File: config.mk
export PLATFORM = ihp-sg13g2
export DESIGN_NAME = rx2_buffer_flat
export DESIGN_NICKNAME = d
export VERILOG_FILES = /design/src/rtl/rx2_buffer_if.sv /design/src/rtl/rx2_buffer.sv /design/src/flat_wrapper.sv
export SDC_FILE = /design/constraint.sdc
export NUM_CORES = 1
export LEC_CHECK = 0
export BUFFER_PORTS_ARGS = -buffer_cell sg13g2_buf_2
export CORE_MARGIN = 20
export CORE_UTILIZATION = 60
export CTS_CLUSTER_DIAMETER = 30
export DETAILED_ROUTE_END_ITERATION = 10
export GPL_ROUTABILITY_DRIVEN = 0
export HOLD_SLACK_MARGIN = 0.08
export PLACE_DENSITY = 0.84
export SYNTH_ARGS = -nofsm -noshare
export SYNTH_HDL_FRONTEND = slang
export SYNTH_SLANG_ARGS = --single-unit
File: constraint.sdc
create_clock -name clk -period 1.5 [get_ports clk]
set_input_delay 0.15 -clock clk [delete_from_list [all_inputs] [get_ports clk]]
set_output_delay 0.15 -clock clk [all_outputs]
set_load 0.1 [all_outputs]
File: src/rtl/rx2_buffer_if.sv
// rx2_buffer_if: two-phase flit input, valid/ready flit output and accepted-flit count.
interface rx2_buffer_if #(parameter int SIZE = 8);
   logic            req;
   logic [SIZE-1:0] data;
   logic            ack;
   logic            out_valid;
   logic [SIZE-1:0] out_data;
   logic            out_ready;
   logic [7:0]      count;
   modport master (output req, data, out_ready, input ack, out_valid, out_data, count);
   modport slave  (input req, data, out_ready, output ack, out_valid, out_data, count);
endinterface

File: src/rtl/rx2_buffer.sv
// rx2_buffer: two-phase req/ack receive endpoint feeding a FIFO with valid/ready output.
module rx2_buffer #(
   parameter int SIZE  = 8,
   parameter int DEPTH = 4
) (
   input logic         clk,
   input logic         reset,
   rx2_buffer_if.slave bus
);
   localparam int AW = $clog2(DEPTH);
   localparam logic [AW:0] FULL = (AW + 1)'(DEPTH);
   logic [SIZE-1:0] mem_q [DEPTH];
   logic [AW-1:0]   wr_ptr_q, rd_ptr_q;
   logic [AW:0]     occ_q, occ_d;
   logic            ack_q;
   logic [7:0]      count_q;
   logic            accept, pop;
   // Full test uses registered occupancy, so a same-cycle pop never frees a slot early.
   assign accept = (bus.req ^ ack_q) && (occ_q != FULL);
   assign pop    = (occ_q != '0) && bus.out_ready;
   always_comb begin
      occ_d = (accept && !pop) ? occ_q + 1'b1 : (!accept && pop) ? occ_q - 1'b1 : occ_q;
   end
   always_ff @(posedge clk) begin
      if (reset) begin
         for (int i = 0; i < DEPTH; i++) mem_q[i] <= '0;
         wr_ptr_q <= '0;
         rd_ptr_q <= '0;
         occ_q    <= '0;
         ack_q    <= 1'b0;
         count_q  <= '0;
      end else begin
         if (accept) begin
            mem_q[wr_ptr_q] <= bus.data;
            wr_ptr_q        <= wr_ptr_q + 1'b1;
            ack_q           <= ~ack_q;
            count_q         <= (count_q == 8'hFF) ? count_q : count_q + 1'b1;
         end
         if (pop) rd_ptr_q <= rd_ptr_q + 1'b1;
         occ_q <= occ_d;
      end
   end
   assign bus.ack       = ack_q;
   assign bus.out_valid = (occ_q != '0);
   assign bus.out_data  = mem_q[rd_ptr_q];
   assign bus.count     = count_q;
endmodule

File: src/flat_wrapper.sv
// flat-port wrapper written by rule: the top's interface ports become plain ports
module rx2_buffer_flat 
#(
   parameter int SIZE  = 8,
   parameter int DEPTH = 4
)
  (clk, reset, bus_req, bus_data, bus_out_ready, bus_ack, bus_out_valid, bus_out_data, bus_count);
  rx2_buffer_if #(.SIZE(SIZE)) bus_i ();
  input logic clk;
  input logic reset;
  input wire logic [$bits(bus_i.req)-1:0] bus_req;
  input wire logic [$bits(bus_i.data)-1:0] bus_data;
  input wire logic [$bits(bus_i.out_ready)-1:0] bus_out_ready;
  output wire logic [$bits(bus_i.ack)-1:0] bus_ack;
  output wire logic [$bits(bus_i.out_valid)-1:0] bus_out_valid;
  output wire logic [$bits(bus_i.out_data)-1:0] bus_out_data;
  output wire logic [$bits(bus_i.count)-1:0] bus_count;
  assign bus_i.req = bus_req;
  assign bus_i.data = bus_data;
  assign bus_i.out_ready = bus_out_ready;
  assign bus_ack = bus_i.ack;
  assign bus_out_valid = bus_i.out_valid;
  assign bus_out_data = bus_i.out_data;
  assign bus_count = bus_i.count;
  rx2_buffer #(.SIZE(SIZE), .DEPTH(DEPTH)) u_core (.clk(clk), .reset(reset), .bus(bus_i));
endmodule
# After elaboration in Yosys (flattened, before gate mapping)
# Memory sizes are Yosys's and may differ from the RTL's. A register that Yosys moved wholly into a read port is not among the register bits.
# Cells that the tools add are included.
[totals] regBits=16 ram_bits=32 in_bits=12 out_inout_bits=18 elab_cells=38 n_memories=1
[mem_list] memory="u_core.mem_q" words=4 width=8 read_ports=1 rd_clocked_by_memory_dff=1 write_ports=4 line="rx2_buffer.sv:12" rtl="logic [SIZE-1:0] mem_q [DEPTH];"
[op_classes] add_sub_neg=5 n_eq_ne=2 muxes=12 n_bitwise=3 n_reduce_logical=10
[ops] operator="8-bit by 1-bit adder with 8-bit output (second input constant)" n=1
[ops] operator="8-bit equality test (second input constant)" n=1
[ops] operator="8-bit 2-to-1 mux" n=1
[ops] operator="8-bit OR reduction" n=1
[ops] operator="1-bit 2-to-1 mux" n=6
[ops] operator="2-bit 2-to-1 mux" n=3
[ops] operator="3-bit 2-to-1 mux" n=2
[ops] operator="2-bit by 1-bit adder with 2-bit output (second input constant)" n=2
[ops] operator="1-bit logical AND" n=4
[ops] operator="3-bit by 1-bit adder with 3-bit output (second input constant)" n=1
[ops] operator="3-bit inequality test (second input constant)" n=1
[ops] operator="3-bit nonzero test" n=1
[ops] operator="3-bit by 1-bit subtractor with 3-bit output (second input constant)" n=1
[ops] operator="1-bit zero test" n=2
[ops] operator="1-bit inverter" n=2
[ops] operator="2-bit AND reduction" n=1
[ops] operator="2-bit nonzero test" n=1
[ops] operator="1-bit bitwise XOR" n=1

# Logic depth before layout (Yosys ltp)
# Gate-level depths: netlist of the first run.
[depth] ltp_word=7 depth_mapped=6 depth_no_buf=4

# Least setup slack after synthesis of the first run
# OpenSTA, ideal clock, no wires.
[synth_timing] kind="reg2reg" from="register u_core.ack_q (netlist: u_core.bus.ack)" to="register u_core.count_q[5] (netlist: u_core.bus.count[5])" setup_ps=118 arrival_time_ps=1250 required_ps=1382 setup_slack_ps=132 stages_incl_launch_ff=6 path_buffers=1 synth_period_minus_slack_ps=1368 cell_sequence="dfrbpq_1 > xnor2_1 > a221oi_1 > buf_2 > nand4_1 > mux2_1"
[synth_between] elab_chain_len=3
[synth_lines] element="from (decl)" line="rx2_buffer.sv:15" rtl="logic ack_q;"
[synth_lines] element="from (signal assigned)" line="rx2_buffer.sv:36" rtl="ack_q <= ~ack_q;"
[synth_lines] element="1-bit bitwise XOR" line="rx2_buffer.sv:19" rtl="assign accept = (bus.req ^ ack_q) && (occ_q != FULL);"
[synth_lines] element="1-bit logical AND" line="rx2_buffer.sv:19"
[synth_lines] element="2-bit AND reduction (no source line)"
[synth_lines] element="to (signal assigned)" line="rx2_buffer.sv:37" rtl="count_q <= (count_q == 8'hFF) ? count_q : count_q + 1'b1;"
[synth_lines] element="to (decl)" line="rx2_buffer.sv:16" rtl="logic [7:0] count_q;"
# Every way passes these cells.
# A chain may end at the register's enable or synchronous reset.

==> metrics.txt, run 1 <==
status=finished clean; clk sinks=50; PortBufs=29; compound-cell area share of the yosys netlist=9.203%; P&R area growth vs syn=17.18%; CTS resizes=0; clock buffer depth=2; fraction of the mapped netlist area in simple logic gates=20.19%; layout cell share with drive strength beyond 1=13.27%; Synth top area share=53.55%; Antenna diodes=0; pin count of the biggest net entering global routing=9; distinct cell type count of the synthesized netlist=30; Die Y=127.3 microns; final setup margin=224.3 ps; Yosys top cell by area=dfrbpq_1; largest family of logic cells by synthesized area=simple AND/OR/NAND/NOR gates; H-tree levels=3; clock latency on the worst-skew pair=230 ps; Detailed Route WL=7117 microns; Worst R2R End=u_core.mem_q[3][3]$_DFFE_PP_; DR DRC count=0; nets@finish=347; vias in the first global route=1913; XOR/XNOR share of the synthesized area=2.221%; CTS tree=built; yosys warns=1; pwr/cell area=538.2 nW/um^2; Worst R2R Setup Slack=220 ps; Static Leak=142.7 nW; Tmin final=1276 ps; Final Hold Vio Count=0; # setup viols final=0; drt wl/cell=20.99 microns; Seq/Total Area, Yosys=53.55%; DR iter-0 viols=76; # Max-Cap Violations=0; Post-Syn Area=4574 sq um; mean post-synth cell area=18.67 sq um; DR top layer=Metal4; post-DP HPWL=5436 microns; top post-synthesis cells by area=dfrbpq_1, mux4_1, a21oi_1; initial antenna violation count=0; Crit. End Element=flop; Setup crit start=u_core.occ_q[1]$_SDFFE_PP0P_; crit path kind=flop to flop; flops & latches, synth=50; Core Area=7225 sq um; filler cell count=315; mux cell area share after synthesis=11.03%; slew margin rel.=84.64%; pins over their fanout limit=0; crit-path max FO=8; Root Buffer=buf_4; Metal2 WL=4074 microns; width of the die=127.3 microns; Reg2Reg Depth=6; detailed-route vias per instance=5.543; Starting Density=63.31%; n_taps=0; DR vias=1879; Worst Path Arrival=1380 ps; Post-CTS Hold Fix Bufs=0; Total GRT Usage=6.417%; Setup WS pre-CTS=227.4 ps; Post-Route Utilization=74.18%; clk_skew=3.318 ps; total CTS buffers=9; Metal4 wire length=80 microns; Setup Fix Bufs, Post-CTS=0; Worst-Margin Slew=385.0 ps; Required @ worst endpoint=1610 ps; RSZ-0062 raised after global routing=no; Gate Count Post-Synth=245; Tcrit/Tclk final=85.05%; DR WL Metal3=2962 microns; die area=16210 sq um; first-pass GRT wire length=11500 microns; GR Overflow Total=0; Final ANT Viol Nets=0; Sum Neg Setup Slack=0 ps; # rows=22; DR pass1 iterations=4; commonest non-fill, non-tap cells in the layout=dfrbpq_1, tiehi, a21oi_1; FF-to-FF Start=u_core.occ_q[1]$_SDFFE_PP0P_; hold crit path type=primary input to flop; I/O pin cnt=30; Worst-path clk slew=50 ps; Worst VDD drop=3.796 mV; fmax=783.9 MHz; Setup crit start kind=flop; fin. max-slew vios=0; Worst Setup EP=u_core.mem_q[3][3]$_DFFE_PP_
through the flow:
step	hold WS (ps)	cell area, sq um	instances	total power [mW]
after floorplan	255.8	4930	294	2.303
after global placement	293.4	5196	324	2.382
after detailed placement	298.4	5196	324	2.391
after CTS	97.70	5360	339	2.904
after global routing	101.5	5360	339	2.988
final	111.3	5360	339	2.885
worst min-delay path by stage:
stage                                                start                          endpoint  slack (ps)  cells after the start
final                                          bus_data[0]  u_core.mem_q[2][0]$_SDFFCE_PN0P_         110                      3
after global routing                           bus_data[2]  u_core.mem_q[0][2]$_SDFFCE_PN0P_         100                      3
after CTS                                      bus_data[0]      u_core.mem_q[3][0]$_DFFE_PP_         100                      3
after detailed placement  u_core.mem_q[2][5]$_SDFFCE_PN0P_  u_core.mem_q[2][5]$_SDFFCE_PN0P_         300                      2
after global placement    u_core.mem_q[2][2]$_SDFFCE_PN0P_  u_core.mem_q[2][2]$_SDFFCE_PN0P_         290                      2
after floorplan                                bus_data[0]  u_core.mem_q[0][0]$_SDFFCE_PN0P_         260                      2
cell usage after synthesis:
cell / instances
nand2_2: 1
and3_1: 1
and4_1: 4
buf_2: 4
mux4_1: 8
tiehi: 1
a21o_1: 2
buf_1: 11
nand3b_1: 1
nand2b_1: 26
or2_1: 1
or3_1: 1
o21ai_1: 1
a21oi_1: 33
nor2_1: 12
xnor2_1: 5
nor3_1: 3
nor2b_2: 1
nand3_1: 7
nor4_1: 1
inv_8: 1
xor2_1: 2
mux2_1: 11
nand2_1: 28
a221oi_1: 6
nand2b_2: 2
nand4_1: 1
inv_1: 6
nor2b_1: 14
dfrbpq_1: 50
flip-flops by register name, indices dropped and copies added (netlist names), named ones only:
register	count
u_core.bus.ack	1
u_core.bus.count	8
u_core.mem_q	32
u_core.occ_q	3
u_core.rd_ptr_q	2
u_core.wr_ptr_q	2
power breakdown:
part,switching [mW],internal (mW)
Sequential,0.0384,1.89
Combinational,0.261,0.177
Clock,0.285,0.233
Total,0.584,2.30
kinds of logic after synthesis:
kind of cell    after synthesis
simple gates                104
xor+xnor                      7
mux                          19
flops                        50
other cells                   1
compound gates               42
buf+inv                      22
final cells by class:
type | instances | area [sq um] | area share (%)
tie | 50 | 362.9 | 6.770
clock buffer | 9 | 130.6 | 2.437
timing repair buffer | 45 | 382.8 | 7.143
inverter | 7 | 50.80 | 0.9479
sequential | 50 | 2449 | 45.70
multi-input combinational | 172 | 1950 | 36.39
clock inverter | 6 | 32.66 | 0.6093
per-layer routing:
metal   GRT usage, %  vias up
Metal1             -     1023
Metal2         17.01      828
Metal3         9.585       28
Metal4             0        0
Metal5             0        -
critical path, stage by stage, from the launching register on:
cell      delay (ps)
dfrbpq_1         280
inv_8             50
buf_1            110
a221oi_1         310
buf_1            240
nand2b_1         110
a21oi_1           60
No activity file was read; power rests on OpenSTA's default activity.
==> run 2, diff against run 1 <==
--- a/config.mk
+++ b/config.mk
@@ -11,6 +11,7 @@
 export CTS_CLUSTER_DIAMETER = 30
 export DETAILED_ROUTE_END_ITERATION = 10
 export GPL_ROUTABILITY_DRIVEN = 0
+export GPL_TIMING_DRIVEN = 1
 export HOLD_SLACK_MARGIN = 0.08
 export PLACE_DENSITY = 0.84
 export SYNTH_ARGS = -nofsm -noshare
==> constraint.sdc (replaced) <==
create_clock -name clk -period 1.6 [get_ports clk]
set_input_delay 0.16 -clock clk [delete_from_list [all_inputs] [get_ports clk]]
set_output_delay 0.16 -clock clk [all_outputs]
set_load 0.1 [all_outputs]
==> run 2 against run 1 <==
  * Wire length grew 1.8%
  * Clock skew grew 1.3 ps
  * Global-route usage grew 0.051 points
  * Critical path type is now flop to output port
  * Cell count grew 0.59%
  * Clock power shrank 5.0%
  * Highest routed layer is now Metal5
  * Sequential power shrank 6%
  * Via count grew 0.16%
  * Critical path depth shrank 4
  * Clock-buffer cell count is the same
  * Largest power group unchanged
  * Largest cell class unchanged
==> metrics.txt, run 2 (synthesis gave the netlist of run 1 again) <==
DR pass1 iterations=4 (unchanged); area taken by multi-input logic gates=1950 sq um (unchanged); Largest Register=u_core.mem_q; # setup viols final=0 (unchanged); H-tree levels=3 (unchanged); total CTS buffers=9 (unchanged); clock network power share=18.1% (about the same); Reg2Reg Depth=5 (-1); Worst R2R End=u_core.mem_q[3][5]$_DFFE_PP_; clk sinks=50 (unchanged); layout cell share with drive strength beyond 1=12.90% (-0.37 points); Starting Density=63.31% (unchanged); Tcrit/Tclk final=86.99%; max reg flops=32 (unchanged); Metal2 WL=4267 microns (+4.7%); die area=16210 sq um (unchanged); Reg area=2449 sq um (unchanged); Required @ worst endpoint=1440 ps (-170 ps); Internal=2.158 mW (-6.2%); fin. max-slew vios=0 (unchanged); # Max-Cap Violations=0 (unchanged); Setup Fix Bufs, Post-CTS=0 (unchanged); Final Hold Vio Count=0 (unchanged); Worst R2R Setup Slack=330 ps (+110 ps); CTS tree=built; I/O pin cnt=30 (unchanged); Antenna diodes=0 (unchanged); Final ANT Viol Nets=0 (unchanged); fmax=718.5 MHz; DR DRC count=0 (unchanged); Net Sw Frac=20.50% (+0.25 points); pins over their fanout limit=0 (unchanged); hold depth=2 (-1); Sum Neg Setup Slack=0 ps (unchanged); hold path endpoint=u_core.mem_q[2][7]$_SDFFCE_PN0P_; vias in the first global route=1911 (-0.10%); first-pass GRT wire length=11760 microns (+2.3%); # rows=22 (unchanged); detailed-route vias per instance=5.519 (-0.43%); Post-Route Utilization=74.36% (+0.18 points); initial antenna violation count=0 (unchanged); Tmin final=1392 ps; share of power burned in registers=67.1% (+0.2 points); FF-to-FF Start=u_core.bus.ack$_SDFFE_PP0P_; Total GRT Usage=6.468% (+0.051 points); crit path kind=flop to output port; Post-CTS Hold Fix Bufs=0 (unchanged); DR vias=1882 (+0.16%); GR Overflow Total=0 (unchanged); Crit. End Element=output port; filler cell count=312 (-0.95%); clock buffer depth=2 (unchanged); Metal4 wire length=101 microns (+26%); Die Y=127.3 microns (unchanged); Root Buffer=buf_4; RSZ-0062 raised after global routing=no; drt wl/cell=21.24 microns (+1.2%); hold crit path type=primary input to flop; status=finished clean; pwr/cell area=505.3 nW/um^2 (-6.1%); Setup crit start kind=flop; Worst Path Arrival=1230 ps (-150 ps); P&R area growth vs syn=17.45%; Worst-Margin Slew=434.4 ps (+49.40 ps); Pwr Total=2.715 mW (-5.9%); PortBufs=29 (unchanged); Gate power share=14.7% (-0.5 points); post-DP HPWL=5709 microns (+5.0%); commonest non-fill, non-tap cells in the layout=dfrbpq_1, tiehi, a21oi_1; CTS resizes=0 (unchanged); Detailed Route WL=7243 microns (+1.8%); Worst-path clk slew=50 ps (about the same); P_sw=556.5 uW (-4.7%); Worst VDD drop=5.592 mV (+47%); clock latency on the worst-skew pair=230 ps (about the same); Hold Slack=106.5 ps (-4.808 ps); n_taps=0 (unchanged); DR iter-0 viols=96 (+26%); nets@finish=349 (+0.58%); DR WL Metal3=2862 microns (-3.4%); pin count of the biggest net entering global routing=9 (unchanged); crit-path max FO=8 (unchanged); width of the die=127.3 microns (unchanged); slew margin rel.=82.67% (-2.0 points); clk_skew=4.653 ps (+1.335 ps); Core Area=7225 sq um (unchanged); Static Leak=142.5 nW (-0.19%); hold_sp=reset
## run 2: changes by cell type in the layout (fill, tap and decap cells not counted)
cell,before,now
buf_2,31,30
buf_1,14,17
## run 2: layout make-up
type                    instances  share of cell area [%]
flip-flops and latches         50                   45.59
repair buffers                 47                   7.362
clock inverters                 6                  0.6079
inverters                       7                  0.9456
clock buffers                   9                   2.432
multi-input cells             172                   36.31
tie cells                      50                   6.754
## run 2: power by group through the flow
stage	logic (mW)	clock network [mW]	registers, mW
2_1_floorplan	0.311	0	1.85
3_3_place_gp	0.393	0	1.84
3_5_place_dp	0.400	0	1.85
4_1_cts	0.400	0.499	1.82
5_1_grt	0.428	0.542	1.83
6_report	0.400	0.492	1.82
## run 2: per-stage QoR
stage,cells,setup WS (ps),instance area (sq um)
final,341,208.1,5372
after global routing,341,148.9,5372
after CTS,341,191.2,5372
after detailed placement,326,342.4,5209
after global placement,326,392.4,5209
after floorplan,294,231.7,4930
## run 2: worst max path at each step
| stage | start | endpoint | cells after the start |
|---|---|---|---|
| floorplan | u_core.bus.ack$_SDFFE_PP0P_ | u_core.bus.count[5]$_SDFFE_PP0P_ | 5 |
| global placement | bus_req | u_core.mem_q[3][2]$_DFFE_PP_ | 6 |
| detailed placement | bus_req | u_core.mem_q[3][5]$_DFFE_PP_ | 6 |
| CTS | flop | bus_out_data[3] | 2 |
| global route | flop | bus_out_data[3] | 2 |
| finish | flop | bus_out_data[3] | 2 |
## run 2: worst max-delay path, cell delays in order (launching register included)
cell,delay [ps]
dfrbpq_1,470
mux4_1,330
buf_2,200
## run 2: metal layers
layer   vias to the layer above  GRT usage (%)  part of all wire (%)
Metal2                      817          18.07                    59
Metal5                        -              0                  0.17
Metal4                        2              0                   1.4
Metal3                       31          8.961                    40
Metal1                     1032              -                     -
==> run 3, diff against run 2 <==
--- a/config.mk
+++ b/config.mk
@@ -5,10 +5,11 @@
 export SDC_FILE = /design/constraint.sdc
 export NUM_CORES = 1
 export LEC_CHECK = 0
-export BUFFER_PORTS_ARGS = -buffer_cell sg13g2_buf_2
+export BUFFER_PORTS_ARGS = -buffer_cell sg13g2_buf_4
 export CORE_MARGIN = 20
 export CORE_UTILIZATION = 60
 export CTS_CLUSTER_DIAMETER = 30
+export CTS_CLUSTER_SIZE = 7
 export DETAILED_ROUTE_END_ITERATION = 10
 export GPL_ROUTABILITY_DRIVEN = 0
 export GPL_TIMING_DRIVEN = 1
==> run 3 against run 2 <==
  * Register-to-register slack got worse by 30 ps
  * Highest routed layer is now Metal4
  * Worst setup slack improved by 31 ps
  * Wire length increased by 2.6%
  * Clock-buffer cell count unchanged
  * First-iteration DRC count decreased by 6.3%
  * Sequential share of layout area decreased by 1.3 points
  * Sequential cell count unchanged
==> metrics.txt, run 3 (synthesis gave the netlist of run 1 again) <==
fmax=735.1 MHz (+2.3%); Final Hold Vio Count=0 (unchanged); PortBufs=29 (unchanged); status=finished clean; Detailed Route WL=7429 microns (+2.6%); crit-path max FO=8 (unchanged); P&R area growth vs syn=20.90%; clk sinks=50 (unchanged); post-DP HPWL=5856 microns (+2.6%); GR Overflow Total=0 (unchanged); initial antenna violation count=0 (unchanged); RSZ-0062 raised after global routing=no; DR DRC count=0 (unchanged); detailed-route vias per instance=5.532 (+0.24%); Tcrit/Tclk final=85.03% (-2.0 points); Non-Filler Instances=340 (-0.29%); Worst-Margin Slew=448.1 ps (+13.64 ps); Worst VDD drop=3.830 mV (-32%); DR iter-0 viols=90 (-6.3%); crit path kind=flop to output port; n_taps=0 (unchanged); drt wl/cell=21.85 microns (+2.9%); Static Leak=130.8 nW (-8.2%); Setup crit start kind=flop; Sum Neg Setup Slack=0 ps (unchanged); Total GRT Usage=6.716% (+0.25 points); Starting Density=63.31% (unchanged); pins over their fanout limit=0 (unchanged); DR vias=1881 (-0.053%); Root Buffer=buf_4; Crit. End Element=output port; pin count of the biggest net entering global routing=9 (unchanged); clock latency on the worst-skew pair=230 ps (about the same); nets@finish=348 (-0.29%); Core Area=7225 sq um (unchanged); fin. max-slew vios=0 (unchanged); clk_skew=7.316 ps (+2.664 ps); Tmin final=1360 ps (-31.46 ps); die area=16210 sq um (unchanged); pwr/cell area=493.4 nW/um^2 (-2.4%); hold depth=3 (+1); total CTS buffers=9 (unchanged); commonest non-fill, non-tap cells in the layout=dfrbpq_1, tiehi, buf_4; Final ANT Viol Nets=0 (unchanged); CTS resizes=0 (unchanged); hold crit path type=primary input to flop; width of the die=127.3 microns (unchanged); first-pass GRT wire length=12120 microns (+3.1%); DR pass1 iterations=4 (unchanged); I/O pin cnt=30 (unchanged); Largest Register=u_core.mem_q; Die Y=127.3 microns (unchanged); H-tree levels=3 (unchanged); Reg2Reg Depth=6 (+1); layout cell share with drive strength beyond 1=12.65% (-0.26 points); # Max-Cap Violations=0 (unchanged); # rows=22 (unchanged); # setup viols final=0 (unchanged); Antenna diodes=0 (unchanged); Pwr Total=2.729 mW (+0.52%); clock buffer depth=2 (unchanged); Worst Path Arrival=1200 ps (-30 ps); placed insts=324 (-0.61%); max reg flops=32 (unchanged); Worst-path clk slew=50 ps (about the same); vias in the first global route=1927 (+0.84%); slew margin rel.=82.13% (-0.54 points); Required @ worst endpoint=1440 ps (about the same); CTS tree=built
[run 3: cell types whose count changed in the layout (fill, tap and decap cells not counted), sizes merged]
cell | previous run | this run
buf | 56 | 54
dlygate4sd3 | 0 | 1
[run 3: worst max-delay path, stage by stage, from the launching register on]
cell	delay (ps)
dfrbpq_1	480
mux4_1	340
buf_4	150
[run 3: cell type report]
cell class	instances	area, sq um
inverters	7	50.80
fillers	331	1695
flip-flops and latches	50	2449
repair buffers	46	553.4
clock inverters	6	32.66
clock buffers	9	130.6
multi-input cells	172	1950
tie cells	50	362.9
[run 3: stage by stage]
stage | hold WS, ps | area [sq um] | utilization [%] | setup slack [ps]
final | 104.0 | 5530 | 76.54 | 239.6
after global routing | 96.34 | 5530 | 76.54 | 162.8
after CTS | 80.26 | 5514 | 76.32 | 220.0
after global placement | 293.6 | 5351 | 74.06 | 380.3
after detailed placement | 297.5 | 5351 | 74.06 | 339.3
after floorplan | 265.8 | 4930 | - | 231.7
[run 3: power by group]
group          internal (mW)  total, mW  switching [mW]
sequential              1.77       1.82          0.0512
combinational          0.188      0.420           0.233
clock                  0.219      0.485           0.266
[run 3: layer usage]
metal,wire length [microns],track usage (%),up-vias,share of wire (%)
Metal5,0,0,-,0
Metal1,-,-,1029,-
Metal3,2840,8.805,10,38
Metal2,4543,19.42,842,61
Metal4,45,0,0,0.61
[run 3: final timing paths]
check	startpoint	endpoint	slack, ps
worst min-delay path	bus_data[0]	u_core.mem_q[2][0]$_SDFFCE_PN0P_	100
worst max register to register	u_core.occ_q[1]$_SDFFE_PP0P_	u_core.mem_q[3][6]$_DFFE_PP_	300
worst max-delay path	flop	bus_out_data[7]	240
worst min register to register	u_core.mem_q[3][7]$_DFFE_PP_	u_core.mem_q[3][7]$_DFFE_PP_	310
[run 3: repair_timing]
action	in CTS	in global routing
hold buffers	0	1
setup buffers	0	0
hold endpoints to repair	0	1
